==> src/rtl/usb_fs_rx_sniffer.sv <==
// Passive USB full-speed receiver: 4x oversampling DPLL, NRZI decode, SYNC detect,
// bit unstuffing, EOP/error detection and bus-reset indication.
`timescale 1ns/1ps
module usb_fs_rx_sniffer #(
   parameter int RESET_CYCLES   = 120,
   parameter int MIN_SYNC_ZEROS = 5
) (
   input  logic       clk48_host,
   input  logic       reset_n,
   input  logic       usb_d_p,
   input  logic       usb_d_n,
   output logic [1:0] line_state,
   output logic       rx_active,
   output logic [7:0] rx_data,
   output logic       rx_valid,
   output logic       rx_eop,
   output logic       rx_err,
   output logic       bus_reset
);
   localparam int RW = $clog2(RESET_CYCLES + 1);
   localparam int ZW = $clog2(MIN_SYNC_ZEROS + 1);
   localparam logic [RW-1:0] RST_MAX = RW'(RESET_CYCLES);
   localparam logic [ZW-1:0] ZMAX    = ZW'(MIN_SYNC_ZEROS);

   localparam logic [1:0] LS_SE0 = 2'd0;
   localparam logic [1:0] LS_J   = 2'd1;
   localparam logic [1:0] LS_K   = 2'd2;
   localparam logic [1:0] LS_SE1 = 2'd3;

   typedef enum logic [2:0] {
      S_IDLE, S_SYNC, S_DATA, S_EOP_WAIT, S_ABORT
   } state_t;

   state_t        state_q, state_d;
   logic          dp_meta_q, dp_meta_d, dp_sync_q, dp_sync_d;
   logic          dn_meta_q, dn_meta_d, dn_sync_q, dn_sync_d;
   logic [1:0]    ls_q, ls_d, ph_q, ph_d, prev_q, prev_d;
   logic [RW-1:0] se0_q, se0_d;
   logic [ZW-1:0] zeros_q, zeros_d;
   logic [2:0]    ones_q, ones_d, bitcnt_q, bitcnt_d, abort_j_q, abort_j_d;
   logic          abort_se0_q, abort_se0_d;
   logic [7:0]    shreg_q, shreg_d, data_q, data_d;
   logic          valid_q, valid_d, eop_q, eop_d, err_q, err_d, active_q, active_d;
   logic          samp, is_jk, bit_one;

   assign samp    = (ph_q == 2'd1);
   assign is_jk   = (ls_q == LS_J) || (ls_q == LS_K);
   assign bit_one = (ls_q == prev_q);

   // Front end: synchronizers, line state, DPLL phase, SE0 run length
   always_comb begin
      dp_meta_d = usb_d_p;
      dp_sync_d = dp_meta_q;
      dn_meta_d = usb_d_n;
      dn_sync_d = dn_meta_q;
      ls_d      = {dn_sync_q, dp_sync_q};
      ph_d      = (ls_d != ls_q) ? 2'd0 : ph_q + 2'd1;
      prev_d    = samp ? ls_q : prev_q;
      if (ls_q != LS_SE0)       se0_d = '0;
      else if (se0_q == RST_MAX) se0_d = se0_q;
      else                      se0_d = se0_q + 1'b1;
   end

   always_ff @(posedge clk48_host or negedge reset_n) begin
      if (!reset_n) begin
         dp_meta_q <= 1'b1;
         dp_sync_q <= 1'b1;
         dn_meta_q <= 1'b0;
         dn_sync_q <= 1'b0;
         ls_q      <= LS_J;
         ph_q      <= 2'd0;
         prev_q    <= LS_J;
         se0_q     <= '0;
      end else begin
         dp_meta_q <= dp_meta_d;
         dp_sync_q <= dp_sync_d;
         dn_meta_q <= dn_meta_d;
         dn_sync_q <= dn_sync_d;
         ls_q      <= ls_d;
         ph_q      <= ph_d;
         prev_q    <= prev_d;
         se0_q     <= se0_d;
      end
   end

   // FSM state register
   always_ff @(posedge clk48_host or negedge reset_n) begin
      if (!reset_n) state_q <= S_IDLE;
      else          state_q <= state_d;
   end

   // FSM next state
   always_comb begin
      state_d = state_q;
      if (samp) begin
         case (state_q)
            S_IDLE:     if (ls_q == LS_K) state_d = S_SYNC;
            S_SYNC: begin
               if (!is_jk)       state_d = S_IDLE;
               else if (bit_one) state_d = (zeros_q >= ZMAX) ? S_DATA : S_IDLE;
            end
            S_DATA: begin
               if (ls_q == LS_SE0)                state_d = S_EOP_WAIT;
               else if (ls_q == LS_SE1)           state_d = S_ABORT;
               else if (ones_q == 3'd6 && bit_one) state_d = S_ABORT;
            end
            S_EOP_WAIT: if (ls_q == LS_J) state_d = S_IDLE;
            S_ABORT:    if (ls_q == LS_J && (abort_se0_q || abort_j_q == 3'd7)) state_d = S_IDLE;
            default:    state_d = S_IDLE;
         endcase
      end
   end

   // FSM outputs and datapath next values
   always_comb begin
      zeros_d     = zeros_q;
      ones_d      = ones_q;
      bitcnt_d    = bitcnt_q;
      shreg_d     = shreg_q;
      data_d      = data_q;
      abort_se0_d = abort_se0_q;
      abort_j_d   = abort_j_q;
      valid_d     = 1'b0;
      eop_d       = 1'b0;
      err_d       = 1'b0;
      active_d    = (state_d == S_DATA);
      if (samp) begin
         case (state_q)
            S_IDLE: zeros_d = ZW'(1);
            S_SYNC: begin
               // SYNC's terminating 1 seeds the ones counter for stuffing
               ones_d   = 3'd1;
               bitcnt_d = 3'd0;
               if (is_jk && !bit_one && zeros_q != ZMAX) zeros_d = zeros_q + 1'b1;
            end
            S_DATA: begin
               abort_se0_d = 1'b0;
               abort_j_d   = 3'd0;
               if (ls_q == LS_SE0) begin
                  eop_d = (bitcnt_q == 3'd0);
                  err_d = (bitcnt_q != 3'd0);
               end else if (ls_q == LS_SE1) begin
                  err_d = 1'b1;
               end else if (ones_q == 3'd6) begin
                  if (bit_one) err_d  = 1'b1;
                  else         ones_d = 3'd0;
               end else begin
                  shreg_d  = {bit_one, shreg_q[7:1]};
                  ones_d   = bit_one ? ones_q + 3'd1 : 3'd0;
                  bitcnt_d = bitcnt_q + 3'd1;
                  if (bitcnt_q == 3'd7) begin
                     valid_d = 1'b1;
                     data_d  = {bit_one, shreg_q[7:1]};
                  end
               end
            end
            S_ABORT: begin
               if (ls_q == LS_SE0) begin
                  abort_se0_d = 1'b1;
                  abort_j_d   = 3'd0;
               end else if (ls_q == LS_J) begin
                  abort_j_d = abort_j_q + 3'd1;
               end else begin
                  abort_j_d = 3'd0;
               end
            end
            default: ;
         endcase
      end
   end

   always_ff @(posedge clk48_host or negedge reset_n) begin
      if (!reset_n) begin
         zeros_q     <= '0;
         ones_q      <= 3'd0;
         bitcnt_q    <= 3'd0;
         shreg_q     <= 8'h00;
         data_q      <= 8'h00;
         abort_se0_q <= 1'b0;
         abort_j_q   <= 3'd0;
         valid_q     <= 1'b0;
         eop_q       <= 1'b0;
         err_q       <= 1'b0;
         active_q    <= 1'b0;
      end else begin
         zeros_q     <= zeros_d;
         ones_q      <= ones_d;
         bitcnt_q    <= bitcnt_d;
         shreg_q     <= shreg_d;
         data_q      <= data_d;
         abort_se0_q <= abort_se0_d;
         abort_j_q   <= abort_j_d;
         valid_q     <= valid_d;
         eop_q       <= eop_d;
         err_q       <= err_d;
         active_q    <= active_d;
      end
   end

   assign line_state = ls_q;
   assign rx_active  = active_q;
   assign rx_data    = data_q;
   assign rx_valid   = valid_q;
   assign rx_eop     = eop_q;
   assign rx_err     = err_q;
   assign bus_reset  = (se0_q == RST_MAX);

endmodule
==> config.mk <==
export PLATFORM = ihp-sg13g2
export DESIGN_NAME = usb_fs_rx_sniffer
export DESIGN_NICKNAME = d
export VERILOG_FILES = /design/src/rtl/usb_fs_rx_sniffer.sv
export SDC_FILE = /design/constraint.sdc
export NUM_CORES = 1
export LEC_CHECK = 0
export BUFFER_PORTS_ARGS = -buffer_cell sg13g2_buf_2
export CAP_MARGIN = 20
export CORE_AREA = 22 22 118 121
export DETAILED_ROUTE_END_ITERATION = 12
export DIE_AREA = 0 0 140 143
export GPL_TIMING_DRIVEN = 1
export PLACE_DENSITY = 0.68
export SLEW_MARGIN = 40
export SYNTH_ARGS = -nofsm -noshare
export SYNTH_HDL_FRONTEND = slang
export SYNTH_SLANG_ARGS = --single-unit
==> constraint.sdc <==
create_clock -name clk48_host -period 2.7 [get_ports clk48_host]
set_clock_uncertainty 0.2 [all_clocks]
set_input_delay 0.54 -clock clk48_host [delete_from_list [all_inputs] [get_ports clk48_host]]
set_output_delay 0.54 -clock clk48_host [all_outputs]
set_load 0.005 [all_outputs]
==> ihp-sg13g2_excerpts/config.mk <==
# Some lines of ihp-sg13g2/config.mk
# A value set with ?= is a default, which the design's own settings replace.
export DONT_USE_CELLS += \
sg13g2_lgcp_1 \
sg13g2_sighold \
sg13g2_slgcp_1 \
sg13g2_dfrbp_2
export IO_PLACER_V ?= Metal2
export IO_PLACER_H ?= Metal3
export CORE_MARGIN ?= 17.5
export PLACE_DENSITY ?= 0.65
export MIN_ROUTING_LAYER    ?= Metal2
export MAX_ROUTING_LAYER    ?= Metal5
==> ihp-sg13g2_excerpts/tech.lef <==
# Some lines of ihp-sg13g2/lef/sg13g2_tech.lef
LAYER Metal2
  TYPE ROUTING ;
  DIRECTION VERTICAL ;
  PITCH 0.48 ;
  WIDTH 0.20 ;
END Metal2
LAYER Metal3
  TYPE ROUTING ;
  DIRECTION HORIZONTAL ;
  PITCH 0.42 ;
  WIDTH 0.20 ;
END Metal3
LAYER Metal4
  TYPE ROUTING ;
  DIRECTION VERTICAL ;
  PITCH 0.48 ;
  WIDTH 0.20 ;
END Metal4
LAYER Metal5
  TYPE ROUTING ;
  DIRECTION HORIZONTAL ;
  PITCH 0.42 ;
  WIDTH 0.20 ;
END Metal5
# Some lines of ihp-sg13g2/lef/sg13g2_stdcell.lef
SITE CoreSite
  CLASS CORE ;
  SIZE 0.48 BY 3.78 ;
END CoreSite
==> ihp-sg13g2_excerpts/setRC.tcl <==
# Some lines of ihp-sg13g2/setRC.tcl
# Resistance in kohm and capacitance in pF, per um of wire. Final timing uses extracted values instead.
set_layer_rc -layer Metal2 -resistance 2.53519E-03 -capacitance 1.69121E-04
set_layer_rc -layer Metal3 -resistance 1.54329E-03 -capacitance 1.82832E-04
set_layer_rc -layer Metal4 -resistance 6.31424E-04 -capacitance 1.66454E-04
set_layer_rc -layer Metal5 -resistance 6.84051E-04 -capacitance 8.57431E-05
set_wire_rc -signal -resistance 2.07259E-03 -capacitance 1.73072E-04
set_wire_rc -clock -resistance 2.48603E-03 -capacitance 1.44812E-04
==> ihp-sg13g2_excerpts/cells.lib <==
/* An excerpt, not the whole library; the values are those that the flow read. It holds, for a
   selection of cell families, the type with the most total area after synthesis of the first run.
   It also covers part of the worst setup path after synthesis of the first run. Some of that path's
   arcs have their delay table, in full. Where several tables fit an arc's edges, the slowest sets
   its delay; tables that set no delay on this path are left out. The other tables are samples, cut
   to their first index points. Everything else is left out. */
/* ihp-sg13g2/lib/sg13g2_stdcell_typ_1p20V_25C.lib */
library (sg13g2_stdcell_typ_1p20V_25C) {
  delay_model : table_lookup;
  capacitive_load_unit (1,pf);
  leakage_power_unit : "1pW";
  time_unit : "1ns";
  voltage_unit : "1V";
  nom_temperature : 25;
  nom_voltage : 1.2;
  operating_conditions (sg13g2_stdcell_typ_1p20V_25C) {
    process : 1;
    temperature : 25;
    voltage : 1.2;
  }
  lu_table_template (TIMING_DELAY_7x7ds1) {
    variable_1 : input_net_transition;
    variable_2 : total_output_net_capacitance;
  }
  power_lut_template (passive_POWER_7x1ds1) {
    variable_1 : input_transition_time;
  }
  cell (sg13g2_dfrbpq_1) {
    area : 48.9888;
    cell_leakage_power : 510.516;
    pin (Q) {
      direction : "output";
      function : "IQ";
    }
    pin (CLK) {
      direction : "input";
      capacitance : 0.00276968;
      rise_capacitance : 0.00296935;
      fall_capacitance : 0.00253673;
      internal_power () {
        rise_power (passive_POWER_7x1ds1) {
          index_1 ("0.0186, 0.0966");
          values ( \
            "0.0110468, 0.0106605" \
          );
        }
      }
    }
    pin (D) {
      direction : "input";
      capacitance : 0.00141962;
      rise_capacitance : 0.00140953;
      fall_capacitance : 0.00142972;
    }
    pin (RESET_B) {
      direction : "input";
      capacitance : 0.00508666;
      rise_capacitance : 0.00509659;
      fall_capacitance : 0.00507838;
    }
    ff (IQ,IQN) {
      clear : "RESET_B'";
      clocked_on : "CLK";
      next_state : "D";
    }
  }
  cell (sg13g2_mux2_1) {
    area : 18.144;
    cell_leakage_power : 246.339;
    pin (X) {
      direction : "output";
      function : "(!S*A0)+(S*A1)";
    }
    pin (A0) {
      direction : "input";
      capacitance : 0.00278055;
      rise_capacitance : 0.00282301;
      fall_capacitance : 0.00273808;
    }
    pin (A1) {
      direction : "input";
      capacitance : 0.00288461;
      rise_capacitance : 0.0029269;
      fall_capacitance : 0.00284232;
    }
    pin (S) {
      direction : "input";
      capacitance : 0.00505031;
      rise_capacitance : 0.00509659;
      fall_capacitance : 0.00500403;
    }
  }
  cell (sg13g2_nor4_2) {
    area : 21.7728;
    pin (Y) {
      direction : "output";
      function : "!(A+B+C+D)";
      timing () {
        related_pin : "B";
        timing_sense : negative_unate;
        timing_type : combinational;
        cell_rise (TIMING_DELAY_7x7ds1) {
          index_1 ("0.0186, 0.0966, 0.174, 0.3294, 0.6408, 1.263, 2.5074");
          index_2 ("0.001, 0.0468, 0.078, 0.1296, 0.216, 0.36, 0.6");
          values ( \
            "0.106402, 0.381209, 0.565723, 0.870422, 1.38039, 2.23012, 3.64633", \
            "0.131772, 0.407908, 0.592791, 0.898184, 1.40872, 2.25888, 3.6756", \
            "0.148284, 0.429142, 0.614416, 0.91995, 1.43094, 2.28123, 3.69725", \
            "0.171035, 0.469407, 0.655678, 0.961455, 1.47611, 2.32276, 3.73989", \
            "0.198486, 0.541047, 0.735455, 1.04524, 1.55715, 2.40812, 3.82583", \
            "0.229612, 0.652975, 0.869757, 1.19948, 1.724, 2.5772, 3.99471", \
            "0.283305, 0.82364, 1.08197, 1.45514, 2.02385, 2.90841, 4.33699" \
          );
        }
      }
    }
    pin (A) {
      direction : "input";
      capacitance : 0.00575888;
      rise_capacitance : 0.00569235;
      fall_capacitance : 0.0058254;
    }
    pin (B) {
      direction : "input";
      capacitance : 0.00571716;
      rise_capacitance : 0.00569981;
      fall_capacitance : 0.0057345;
    }
    pin (C) {
      direction : "input";
      capacitance : 0.00567206;
      rise_capacitance : 0.00570015;
      fall_capacitance : 0.00564397;
    }
    pin (D) {
      direction : "input";
      capacitance : 0.00553397;
      rise_capacitance : 0.00571868;
      fall_capacitance : 0.00534926;
    }
  }
  cell (sg13g2_o21ai_1) {
    area : 9.072;
    cell_leakage_power : 126.64;
    pin (Y) {
      direction : "output";
      function : "!((A1+A2)*B1)";
    }
    pin (A1) {
      direction : "input";
      capacitance : 0.00337155;
      rise_capacitance : 0.00346418;
      fall_capacitance : 0.00327892;
    }
    pin (A2) {
      direction : "input";
      capacitance : 0.0033406;
      rise_capacitance : 0.00352754;
      fall_capacitance : 0.00315366;
    }
    pin (B1) {
      direction : "input";
      capacitance : 0.00320963;
      rise_capacitance : 0.00329962;
      fall_capacitance : 0.00311964;
    }
  }
  cell (sg13g2_xor2_1) {
    area : 14.5152;
    pin (X) {
      direction : "output";
      function : "(A^B)";
      timing () {
        related_pin : "A";
        timing_sense : positive_unate;
        timing_type : combinational;
        when : "!B";
        cell_fall (TIMING_DELAY_7x7ds1) {
          index_1 ("0.0186, 0.0966, 0.174, 0.3294, 0.6408, 1.263, 2.5074");
          index_2 ("0.001, 0.0234, 0.039, 0.0648, 0.108, 0.18, 0.3");
          values ( \
            "0.0876569, 0.14919, 0.184604, 0.242274, 0.338195, 0.498148, 0.764441", \
            "0.116582, 0.179129, 0.214719, 0.272396, 0.368409, 0.528318, 0.794548", \
            "0.136023, 0.200303, 0.236138, 0.293985, 0.390034, 0.549977, 0.81617", \
            "0.163493, 0.231387, 0.267732, 0.325972, 0.422253, 0.582286, 0.848592", \
            "0.200369, 0.275194, 0.312101, 0.370525, 0.467085, 0.627113, 0.893646", \
            "0.24492, 0.331652, 0.371307, 0.431074, 0.527331, 0.686868, 0.953072", \
            "0.297372, 0.403567, 0.447461, 0.510673, 0.610219, 0.771022, 1.03849" \
          );
        }
      }
    }
    pin (A) {
      direction : "input";
      capacitance : 0.00574527;
      rise_capacitance : 0.00581365;
      fall_capacitance : 0.00567688;
    }
    pin (B) {
      direction : "input";
      capacitance : 0.00513561;
      rise_capacitance : 0.00521677;
      fall_capacitance : 0.00505445;
    }
  }
}
# Word level (Yosys, flattened, before mapping)
# Cells that the tools add are included.
[totals]
regBits = 53
in_bits = 4
output_inout_bits = 15
elab_cells = 121
[classes]
n_addsub = 6
magnitude_cmp = 1
eq_ne = 23
n_mux = 46
bitwise = 3
n_reduce_logical = 22
[op_table]
columns = ["operator", "count"]
rows = [
  ["two-way mux 3 bit", 20],
  ["case mux 3 bit (2 select lines)", 4],
  ["two-way mux 1 bit", 16],
  ["case mux 3 bit (5 select lines)", 1],
  ["AND reduction 5 bit", 3],
  ["two-way mux 7 bit", 2],
  ["adder 3 x 1 -> 3 bit (second input constant)", 4],
  ["equality test 3 bit (second input constant)", 4],
  ["!= test 2 bit (second input constant)", 5],
  ["equality test 3 x 2 -> 1 bit (second input constant)", 3],
  ["nonzero test 2 bit", 4],
  ["adder 7 x 1 -> 7 bit (second input constant)", 1],
  ["equality test 7 bit (second input constant)", 1],
  ["logical NOT 3 bit", 2],
  ["!= test 3 bit (second input constant)", 2],
  ["AND reduction 3 bit", 2],
  ["AND reduction 6 bit", 1],
  ["equality test 2 x 1 -> 1 bit (second input constant)", 2],
  ["equality test 2 bit (second input constant)", 2],
  ["logical AND 1 bit", 4],
  ["two-way mux 2 bit", 2],
  ["equality test 3 x 1 -> 1 bit (second input constant)", 1],
  [">= comparator 3 bit (second input constant)", 1],
  ["NOT 1 bit", 3],
  ["10 further kinds", 11],
]

# Depth between registers and ports, before layout
# Gate-level depths: netlist of the first run.
[depth]
ltp_word = 8
depth_mapped = 8
ltp_nobuf = 5

# Worst setup path after synthesis of the first run
# OpenSTA, ideal clock, no wires.
[synth_timing]
path_kind = "reg2reg"
startpoint = "register ls_q[1] (netlist: line_state[1])"
endpoint = "register data_q[7] (netlist: rx_data[7])"
setup_time_ns = 0.122
arrival_time_ns = 1.091
required_time_ns = 2.378
path_slack_ns = 1.287
stages_incl_launch_ff = 8
n_path_buf = 3
synth_period_minus_slack_ns = 1.413
cell_sequence = "dfrbpq_1 -> buf_16 -> xor2_1 -> nor4_2 -> buf_8 -> and3_1 -> buf_8 -> mux2_1"
[synth_via]
elab_chain_cells = 3
elab_cells_between_ends = 6
cone_classes = "2 x eq/ne; 2 x bitwise; 2 x reduce/logical"
[synth_lines]
columns = ["item", "line_no", "rtl"]
rows = [
  ["start, declared", "37", "logic [1:0] ls_q, ls_d, ph_q, ph_d, prev_q, prev_d;"],
  ["start signal, assigned", "79", "ls_q <= ls_d;"],
  ["equality test 2 bit / logical NOT 2 bit (equally long branches)", "142, 139", ""],
  ["NOT 1 bit (no line)", "n/a", ""],
  ["AND reduction 6 bit (no line)", "n/a", ""],
  ["end signal, assigned", "190", "data_q <= data_d;"],
  ["end, declared", "42", "logic [7:0] shreg_q, shreg_d, data_q, data_d;"],
]
# Several ways; a longest one is shown, not always the timed one.
# A chain may end at the register's enable or synchronous reset.

# Worst setup path after layout of the first run
[layout_timing]
startpoint = "register state_q[0]"
endpoint = "register data_q[7] (netlist: rx_data[7])"
[layout_via]
elab_chain_cells = 2
[layout_lines]
columns = ["item", "line_no", "rtl"]
rows = [
  ["start, declared", "34", "state_t state_q, state_d;"],
  ["start signal, assigned", "89", "else state_q <= state_d;"],
  ["equality test 3 x 2 -> 1 bit", "128", "case (state_q)"],
  ["AND reduction 6 bit (no line)", "n/a", ""],
]
# Every way passes these cells.

# Cells and area after synthesis of the first run, for the excerpt's cell types
[synth_cells_by_type]
columns = ["cell_type", "count", "total_area_um2"]
rows = [
  ["dfrbpq_1", 52, 2547.4],
  ["o21ai_1", 24, 217.7],
  ["mux2_1", 10, 181.4],
  ["xor2_1", 4, 58.1],
  ["nor4_2", 2, 43.5],
  ["types not in the excerpt (27)", 138, 1455.0],
  ["total", 230, 4503.2],
]

# Cell delays on the worst setup path before layout of the first run
# OpenSTA, ideal clock, no wires.
[synth_launch]
path_kind = "reg2reg"
launch_clk_at_ns = 0.0000
[synth_arcs]
columns = ["cell_type", "pins", "edges", "in_slew_ns", "load_pF", "cell_delay_ns", "out_arrival_ns"]
rows = [
  ["dfrbpq_1", "CLK -> Q", "rise -> fall", 0.0000, 0.0218, 0.1961, 0.1961],
  ["buf_16", "A -> X", "fall -> fall", 0.0740, 0.0358, 0.0957, 0.2918],
  ["xor2_1", "A -> X", "fall -> fall", 0.0245, 0.0139, 0.1253, 0.4172],
  ["nor4_2", "B -> Y", "fall -> rise", 0.0998, 0.0087, 0.1790, 0.5961],
  ["buf_8", "A -> X", "rise -> rise", 0.1392, 0.0441, 0.1246, 0.7208],
  ["and3_1", "B -> X", "rise -> rise", 0.0402, 0.0087, 0.1337, 0.8544],
  ["buf_8", "A -> X", "rise -> rise", 0.0544, 0.0422, 0.0894, 0.9438],
  ["mux2_1", "S -> X", "rise -> fall", 0.0357, 0.0014, 0.1472, 1.0910],
]
[synth_capture]
arrival_time_ns = 1.0910
required_time_ns = 2.3782
path_slack_ns = 1.2871

==> results of run 1 <==
==> stage by stage <==
stage	hold WS [ns]	worst slack [ns]
5_1_grt	0.00774	0.886
6_report	-0.00154	1.01
4_1_cts	0.00177	1.01
3_3_place_gp	-0.0161	1.03
3_5_place_dp	-0.0158	1.02
2_1_floorplan	-0.0164	1.29
==> where the power goes <==
part           total [uW]  switching [uW]  internal, uW
Clock                 289             162           127
Combinational         262             161           101
Sequential           1200            53.4          1150
==> synthesized netlist by cell type, drive strengths merged <==
| cell type | instances | area share |
|---|---|---|
| mux2 | 17 | 0.071 |
| o21ai | 24 | 0.048 |
| nand3 | 4 | 0.0081 |
| nand2b | 7 | 0.014 |
| or3 | 2 | 0.0060 |
| inv | 9 | 0.011 |
| nor2 | 21 | 0.035 |
| and3 | 2 | 0.0056 |
| or2 | 2 | 0.0040 |
| buf | 10 | 0.048 |
| dfrbpq | 52 | 0.57 |
| a221oi | 4 | 0.013 |
| a22oi | 3 | 0.0072 |
| nor3 | 8 | 0.016 |
| nand3b | 2 | 0.0056 |
| nand2 | 21 | 0.035 |
| a21oi | 11 | 0.022 |
| nor2b | 4 | 0.0081 |
| a21o | 1 | 0.0028 |
| nor4 | 4 | 0.015 |
| xnor2 | 7 | 0.023 |
| and2 | 8 | 0.016 |
| xor2 | 4 | 0.013 |
| nand4 | 3 | 0.0073 |
==> critical path, cell delays in order, from the launching register on <==
cell      delay [ns]
dfrbpq_1        0.23
nor2_2          0.10
nand2_2         0.13
nor4_2          0.29
and3_1          0.21
buf_1           0.20
mux2_1          0.20
==> how the worst max path moves through the flow <==
stage	endpoint	slack, ns	start
floorplan	rx_data[7]$_DFFE_PN0P_	1.29	line_state[1]$_DFF_PN0_
global placement	state_q[0]$_DFF_PN0_	1.03	reset_n
detailed placement	abort_se0_q$_DFFE_PN0P_	1.02	reset_n
CTS	rx_data[5]$_DFFE_PN0P_	1.01	state_q[0]$_DFF_PN0_
global route	rx_data[5]$_DFFE_PN0P_	0.89	state_q[0]$_DFF_PN0_
finish	rx_data[7]$_DFFE_PN0P_	1.01	state_q[0]$_DFF_PN0_
==> area by class of cell <==
class / instances / area, um^2 / area share
Multi-Input combinational cell: 159 / 1690 / 0.356
Timing Repair Buffer: 37 / 312 / 0.0657
Sequential cell: 52 / 2550 / 0.536
Inverter: 9 / 49.0 / 0.0103
Clock buffer: 9 / 131 / 0.0275
Clock inverter: 4 / 21.8 / 0.00458
==> layer usage <==
layer,part of all wire,vias to the layer above
Metal1,-,909
Metal2,0.53,752
Metal3,0.45,31
Metal4,0.015,0
Metal5,0,-
==> registers in the layout, summed over array words and instances (netlist names), 2 cells and up <==
| name | cells |
|---|---|
| zeros_q | 3 |
| se0_q | 7 |
| line_state | 2 |
| ones_q | 3 |
| state_q | 3 |
| prev_q | 2 |
| abort_j_q | 3 |
| bitcnt_q | 3 |
| shreg_q | 7 |
| rx_data | 8 |
| ph_q | 2 |
==> kinds of logic (layout without fill, tap and decap cells) <==
family | Yosys count | count (layout)
xor+xnor | 11 | 11
mux | 17 | 17
flops | 52 | 52
compound gates | 43 | 43
simple gates | 88 | 88
buf+inv | 19 | 59
==> repair_timing <==
action,4_1_cts,5_1_grt
resized for setup,0,0
hold endpoints to repair,1,0
hold buffers,1,0
==> flow_summary_export.csv, run 1 <==
group,metric,value,unit
floorplan,ioPinCount,19,
routing,dr_wl_metal4,99,um
placement,hpwl,4790,um
flow_run,maxCapViolations,0,
yosys,syn_nets,234,
yosys,ys_types,32,
yosys,synth-seq-area-share,0.566,
clocking,cts_buffer_depth,2,
pwr,power_density,369,nW/um^2
layout,final_common_cell,"dfrbpq_1",
floorplan,rows,26,
worst_setup_path,worstReg2RegEnd,"rx_data[7]$_DFFE_PN0P_",
grt,grtUsagemetal2,0.123,
layout,layout_common_cells,"52 x dfrbpq_1, 24 x o21ai_1, 20 x nor2_1, 20 x nand2_1, 19 x buf_2",
sta,hold_ws,-0.00154,ns
layout,fin_area,4750,um^2
sta,drv_fanout,0,
sta,relSlewSlack,0.869,
grt,grt.busiest_layer,"Metal2",
status,violations,"hold timing",
yosys,synth_compound_area_frac,0.0935,
worst_setup_path,cp-end-kind,"flip-flop",
worst_setup_path,reg2reg_slack,1.01,ns
grt,overflow,0,
floorplan,die_w,140,um
yosys,yosys.area_share.simple,0.175,
status,status,"finished with violations",
yosys,syn_inst,230,
sta,max_freq,593,MHz
routing,wl_metal2,3400,um
routing,routed-via-count,1692,
routing,drc_errors,0,
placement,io_buffer_count,18,
clocking,htreeDepth,3,
sta,setup_violations,0,
grt,grt_pass1_vias,1742,
worst_setup_path,cp.required,2.62,ns
placement,dpl.cell_count,256,
worst_setup_path,critPathArrivalTime,1.60,ns
worst_setup_path,crit_fanout,8,
yosys,avgSynthCellArea,19.6,um^2
clocking,postCtsSetupBuffers,0,
sta,rsz0062_at_grt,"false",
placement,gp_congestion,0.502,
grt,grt_start_max_net_pins,9,
sta,post-route-min-period,1.69,ns
routing,viasPerCell,6.27,
pwr,total_power,1750,uW
grt,grt_first_pass_wirelength,10500,um
worst_hold_path,hold_depth,0,
worst_setup_path,reg2reg_from,"state_q[0]$_DFF_PN0_",
layout,area_growth,5.48,%
sta,report.final.slew_viol_count,0,
yosys,ys_warn_count,1,
grt,grt.metal4_usage,0,
clocking,cts_sinks,52,
routing,wl,6410,um
worst_setup_path,cp-start-kind,"flip-flop",
sta,setup_tns,0,ns
grt,track_usage,0.0476,
yosys,synth_seq_cells,52,
clocking,clkLatencyLatePin,0.24,ns
worst_hold_path,worstHoldStart,"dn_meta_q$_DFF_PN0_",
routing,drtAntennaViolNets,0,
yosys,synth_comb_area_leader,"simple AND/OR/NAND/NOR gates",
layout,fin_util,0.506,
sta,worstMarginPinSlew,0.328,ns
layout,fin_cells,270,
sta,hold_viol_final,1,
layout,nets,272,
floorplan,dieArea,20000,um^2
yosys,syn_area,4500,um^2
clocking,cts_tree,"built",
clocking,clkTransAtPathRegs,0.05,ns
routing,initialDrtViolationCount,72,
placement,dpl-instance-area,4580,um^2
grt,use_metal3,0.0743,
routing,wl_metal3,2910,um
clocking,cts_buffers,9,
floorplan,die_h,143,um
routing,wl_per_cell,23.8,um
layout,n_antenna_cell,0,
layout,fillCellCount,510,
yosys,muxShareOfSynthArea,0.0713,
worst_hold_path,min_path_type,"reg -> reg",
floorplan,start_util,0.480,
sta,period_share,0.625,
floorplan,tap_cells,0,
floorplan,coreArea,9390,um^2
pwr,ir_drop,2.04,mV
routing,first_pass_iters,4,
worst_setup_path,reg2reg_depth,6,
layout,layout-drive-gt1-share,0.148,
pwr,p_leak,0.316,uW
clocking,root_buffer,"buf_4",
yosys,synthXorXnorAreaFrac,0.0355,
worst_hold_path,holdPathEnd,"dn_sync_q$_DFF_PN0_",
worst_setup_path,path_class,"reg -> reg",
grt,antenna_found_initial,0,
Power figures use the tool's default switching activity.
==> run 2: changes to the inputs <==
clock period = 1.75 ns   (was 2.7 ns; I/O delays follow)
==> run 2 against run 1 <==
The run now ends clean; non-clock buffer count is 2 higher; utilization is 0.48 points higher; wire length fell by 4.8%; total power rose by 53%; largest cell class unchanged.
==> flow_summary_export.csv, run 2 (synthesis gave the netlist of run 1 again) <==
group,metric,value,unit
status,status,"completed",
pwr,total_power,2690,uW
worst_setup_path,cp-start-kind,"flip-flop",
routing,first_pass_iters,4,
pwr,p_int,2130,uW
routing,initialDrtViolationCount,92,
layout,final_common_cell,"dfrbpq_1",
floorplan,ioPinCount,19,
routing,viasPerCell,6.10,
layout,layout-drive-gt1-share,0.154,
routing,drtAntennaViolNets,0,
worst_setup_path,reg2reg_from,"state_q[0]$_DFF_PN0_",
clocking,postCtsSetupBuffers,0,
layout,nets,274,
pwr,ir_drop,5.59,mV
worst_setup_path,crit_fanout,4,
grt,grt_start_max_net_pins,9,
routing,wl_metal3,2770,um
clocking,holdBufCountCts,3,
pwr,switching_power,561,uW
sta,relSlewSlack,0.908,
layout,area_growth,6.49,%
pwr,power_frac_clock,0.163,
grt,track_usage,0.0450,
clocking,cts_buffer_depth,2,
clocking,cts_buffers,9,
clocking,root_buffer,"buf_4",
clocking,cts_sinks,52,
sta,hold_viol_final,0,
sta,drv_fanout,0,
sta,period_share,0.827,
grt,grt_first_pass_wirelength,9990,um
clocking,cts_resized,0,
worst_setup_path,critPathArrivalTime,0.90,ns
routing,wl_per_cell,22.5,um
sta,post-route-min-period,1.45,ns
worst_setup_path,cp.required,1.20,ns
routing,wl_metal2,3220,um
floorplan,dieArea,20000,um^2
layout,fin_cells,272,
layout,largest_register_ffs,8,
routing,drc_errors,0,
pwr,seqPwrFrac,0.689,
grt,overflow,0,
floorplan,coreArea,9390,um^2
floorplan,rows,26,
worst_setup_path,cp-end-kind,"primary output",
grt,antenna_found_initial,0,
worst_hold_path,min_path_type,"reg -> reg",
floorplan,tap_cells,0,
sta,worstMarginPinSlew,0.232,ns
floorplan,start_util,0.480,
flow_run,maxCapViolations,0,
pwr,p_sw_frac,0.208,
placement,dpl.cell_count,255,
sta,rsz0062_at_grt,"false",
sta,hold_ws,0.0145,ns
sta,setup_violations,0,
clocking,htreeDepth,3,
pwr,power_frac_comb,0.148,
layout,layout_common_cells,"52 x dfrbpq_1, 24 x o21ai_1, 21 x buf_2",
routing,dr_wl_metal4,120,um
clocking,clkLatencyLatePin,0.23,ns
worst_setup_path,path_class,"reg -> out",
pwr,p_leak,0.310,uW
sta,report.final.slew_viol_count,0,
sta,max_freq,691,MHz
pwr,power_density,561,nW/um^2
floorplan,die_h,143,um
layout,n_antenna_cell,0,
routing,routed-via-count,1658,
clocking,cts_tree,"built",
placement,io_buffer_count,18,
floorplan,die_w,140,um
worst_hold_path,worstHoldStart,"dp_sync_q$_DFF_PN1_",
routing,wl,6110,um
worst_hold_path,hold_depth,0,
placement,hpwl,4620,um
grt,grt_pass1_vias,1712,
placement,gp_congestion,0.504,
sta,setup_tns,0,ns
clocking,clkTransAtPathRegs,0.05,ns
worst_setup_path,critPathLaunch,"se0_q[3]$_DFFE_PN0P_",
worst_setup_path,reg2reg_depth,6,
run 2: cell count changes in the layout (fill, tap and decap cells not counted):
cell	delta
buf_1	-3
dlygate4sd3_1	+3
buf_2	+2
run 2: final timing paths:
check,end,slack [ns]
max,bus_reset,0.30
min,line_state[0]$_DFF_PN1_,0.01
max reg2reg,rx_data[3]$_DFFE_PN0P_,0.32
min reg2reg,line_state[0]$_DFF_PN1_,0.01
max in group asynchronous,rx_active$_DFF_PN0_,0.78
min in group asynchronous,shreg_q[2]$_DFFE_PN0P_,0.14
run 2: layout make-up:
class,instances,area [um^2]
inverters,9,49.0
repair buffers,39,357
multi-input cells,159,1690
fillers,528,4590
clock buffers,9,131
clock inverters,4,21.8
flip-flops and latches,52,2550
run 2: power groups by stage:
stage | clock network (uW) | logic, uW | registers [uW]
2_1_floorplan | 0 | 356 | 1860
3_3_place_gp | 0 | 388 | 1870
3_5_place_dp | 0 | 392 | 1880
4_1_cts | 457 | 400 | 1850
5_1_grt | 494 | 446 | 1870
6_report | 438 | 399 | 1850
run 2: critical path: stages, from the launching register on:
cell and delay [ns]:
dfrbpq_1 0.22, nand3_1 0.11, nor4_1 0.20, buf_2 0.13
run 2: metal layers:
layer,track usage,share of wire
Metal5,0,0
Metal4,0,0.020
Metal3,0.0713,0.45
Metal2,0.114,0.53
run 2: through the flow:
stage | worst slack, ns | area (um^2) | utilization
finish | 0.302 | 4800 | 0.511
floorplan | 0.337 | 4500 | -
global placement | 0.339 | 4580 | 0.488
detailed placement | 0.323 | 4580 | 0.488
global route | 0.173 | 4800 | 0.511
CTS | 0.286 | 4780 | 0.509
==> run 3: changes to the inputs <==
ABC_AREA = 1   (was not set)
CORE_AREA = 22 22 116 119   (was 22 22 118 121)
DIE_AREA = 0 0 138 141   (was 0 0 140 143)
clock period = 1.35 ns   (was 1.75 ns; I/O delays follow)
==> run 3 against run 2 <==
Total power grew 16%; register-to-register slack lost 0.26 ns; critical endpoint is now shreg_q[5]$_DFFE_PN0P_; non-clock buffer count grew 12; sequential power grew 21%; wire length grew 3.4%; worst setup slack lost 0.25 ns; largest power group unchanged; worst hold slack gained 0.0055 ns; largest cell class unchanged; clock-buffer cell count is the same.
==> flow_summary_export.csv, run 3 <==
group,metric,value,unit
status,status,"completed",
grt,grt_first_pass_wirelength,10300,um
yosys,synth_top_cells_by_area,"dfrbpq_1 59%, nand2_1 9.4%, nor2_1 7.1%, o21ai_1 6.5%, inv_1 4.8%",
worst_setup_path,worst_path_dominant_cell_family,"simple AND/OR/NAND/NOR gates",
yosys,ys_warn_count,1,
worst_setup_path,cp_common_cell,"nor2_2",
placement,dp_slack,0.0354,ns
pwr,power_frac_clock,0.185,
sta,rsz0062_at_grt,"true",
sta,drv_fanout,0,
routing,viasPerCell,5.45,
clocking,clkLatencyLatePin,0.23,ns
pwr,p_int,2560,uW
clocking,root_buffer,"buf_4",
yosys,synth_common_cells,"56 x nand2_1, 52 x dfrbpq_1, 42 x nor2_1",
worst_setup_path,critPathArrivalTime,1.19,ns
floorplan,die_w,138,um
pwr,seqPwrFrac,0.720,
worst_setup_path,crit_fanout,8,
layout,multiInputGateArea,1540,um^2
clocking,cts_sinks,52,
routing,drtAntennaViolNets,0,
layout,fillCellCount,505,
grt,track_usage,0.0465,
layout,n_antenna_cell,0,
layout,largest_register_ffs,8,
sta,worstMarginPinSlew,0.221,ns
layout,layout_common_cells,"55 x nand2_1, 46 x dfrbpq_1, 42 x inv_1",
layout,layout-drive-gt1-share,0.148,
sta,relSlewSlack,0.912,
sta,setup_tns,0,ns
yosys,synth_top_area_share,0.592,
clocking,cts_tree,"built",
layout,fin_cells,337,
worst_setup_path,path_class,"reg -> reg",
sta,hold_viol_final,0,
worst_setup_path,crit_slowest_cell,"dfrbpq_2",
worst_setup_path,cp-end-kind,"flip-flop",
floorplan,rows,25,
sta,period_share,0.959,
worst_setup_path,cp_slowest_stage_delay,0.20,ns
sta,max_freq,773,MHz
floorplan,die_h,141,um
flow_run,maxCapViolations,0,
pwr,switching_power,559,uW
sta,worst_slack,0.0557,ns
layout,seq_area,2560,um^2
routing,drc_errors,0,
sta,setup_violations,0,
yosys,syn_area,4310,um^2
layout,area_growth,14.6,%
yosys,ys_types,21,
floorplan,dieArea,19500,um^2
layout,nets,339,
yosys,synth_most_common_cell,"nand2_1",
grt,grt_start_max_net_pins,9,
routing,first_pass_iters,4,
yosys,synth.largest_area_cell,"dfrbpq_1",
floorplan,start_util,0.487,
yosys,synth_ff_type,"dfrbpq_1",
grt,grt_pass1_vias,1879,
clocking,cts_buffer_depth,2,
worst_hold_path,min_path_type,"in -> async",
pwr,power_frac_comb,0.096,
yosys,synth-seq-area-share,0.592,
worst_setup_path,cp_num_buf_inv,2,
sta,report.final.slew_viol_count,0,
yosys,avgSynthCellArea,15.6,um^2
routing,wl_per_cell,18.7,um
clocking,clkTransAtPathRegs,0.05,ns
yosys,synth_seq_cells,52,
clocking,cts_buffers,9,
floorplan,coreArea,8850,um^2
placement,dpl.cell_count,315,
pwr,ir_drop,4.68,mV
placement,hpwl,4810,um
grt,overflow,0,
pwr,p_sw_frac,0.179,
routing,initialDrtViolationCount,74,
pwr,power_density,632,nW/um^2
routing,wl,6320,um
floorplan,tap_cells,0,
grt,antenna_found_initial,0,
worst_setup_path,cp-start-kind,"flip-flop",
pwr,p_leak,0.263,uW
worst_setup_path,cp.required,1.24,ns
layout,final_common_cell,"nand2_1",
clocking,htreeDepth,3,
placement,gp_congestion,0.477,
yosys,syn_nets,280,
routing,routed-via-count,1838,
worst_setup_path,path_cells,"inv_1 > nand3_1 > nor2_2 > nand2b_2 > nor2_2 > buf_1 > nand2_1 > o21ai_1",
sta,post-route-min-period,1.29,ns
placement,io_buffer_count,18,
floorplan,ioPinCount,19,
yosys,syn_inst,276,
## run 3: metal layers
layer | global-route usage | wire length (um) | vias up
Metal1 | - | - | 1030
Metal2 | 0.121 | 3570 | 800
Metal3 | 0.0719 | 2680 | 8
Metal4 | 0 | 61 | 0
Metal5 | 0 | 0 | -
## run 3: area by class of cell
type / count / area share
clock buffer: 9 / 0.0265
clock inverter: 4 / 0.00441
inverter: 39 / 0.0434
multi-input combinational: 182 / 0.312
sequential: 52 / 0.519
timing repair buffer: 51 / 0.0956
## run 3: repair_timing
action	in CTS	in global routing
endpoints found under the setup margin	0	28
setup buffers	0	5
hold buffers	4	0
resized for setup	0	15
endpoints found under the hold margin	4	0
## run 3: kinds of logic (layout without fill, tap and decap cells)
group / after synthesis / in the layout / share of synthesized area
buf+inv: 42 / 103 / 0.0569
flops: 52 / 52 / 0.592
compound gates: 44 / 44 / 0.0936
xor+xnor: 4 / 4 / 0.0135
simple gates: 134 / 134 / 0.244
## run 3: through the flow
stage | hold WS, ns | power, uW | util | cell area [um^2]
2_1_floorplan | -0.0164 | 2450 | - | 4310
3_3_place_gp | -0.0151 | 2540 | 0.524 | 4630
3_5_place_dp | -0.0155 | 2550 | 0.524 | 4630
4_1_cts | 0.0134 | 3130 | 0.549 | 4850
5_1_grt | 0.00196 | 3230 | 0.558 | 4930
6_report | 0.0200 | 3120 | 0.558 | 4930
## run 3: path summary, 6_finish.rpt
check / slack (ns) / to / startpoint / depth (start not counted)
min reg2reg: 0.02 / line_state[0]$_DFF_PN1_ / dp_sync_q$_DFF_PN1_ / 0
max reg2reg: 0.06 / shreg_q[5]$_DFFE_PN0P_ / state_q[0]$_DFF_PN0_ / 8
min in group clk48_host: 0.02 / line_state[0]$_DFF_PN1_ / dp_sync_q$_DFF_PN1_ / 0
min: 0.02 / rx_data[4]$_DFFE_PN0P_ / reset_n / 1
max in group asynchronous: 0.56 / dn_meta_q$_DFF_PN0_ / reset_n / 3
max: 0.06 / shreg_q[5]$_DFFE_PN0P_ / state_q[0]$_DFF_PN0_ / 8
## run 3: power by group through the flow
stage	clock network [uW]	registers [uW]	logic (uW)
final	575	2240	299
after detailed placement	0	2270	283
after CTS	598	2240	292
after global placement	0	2270	277
after floorplan	0	2250	201
after global routing	642	2250	334
## run 3: worst register-to-register path, stage by stage, from the launching register on
cell,delay [ns]
dfrbpq_2,0.20
inv_1,0.05
nand3_1,0.14
nor2_2,0.10
nand2b_2,0.08
nor2_2,0.08
buf_1,0.17
nand2_1,0.09
o21ai_1,0.06
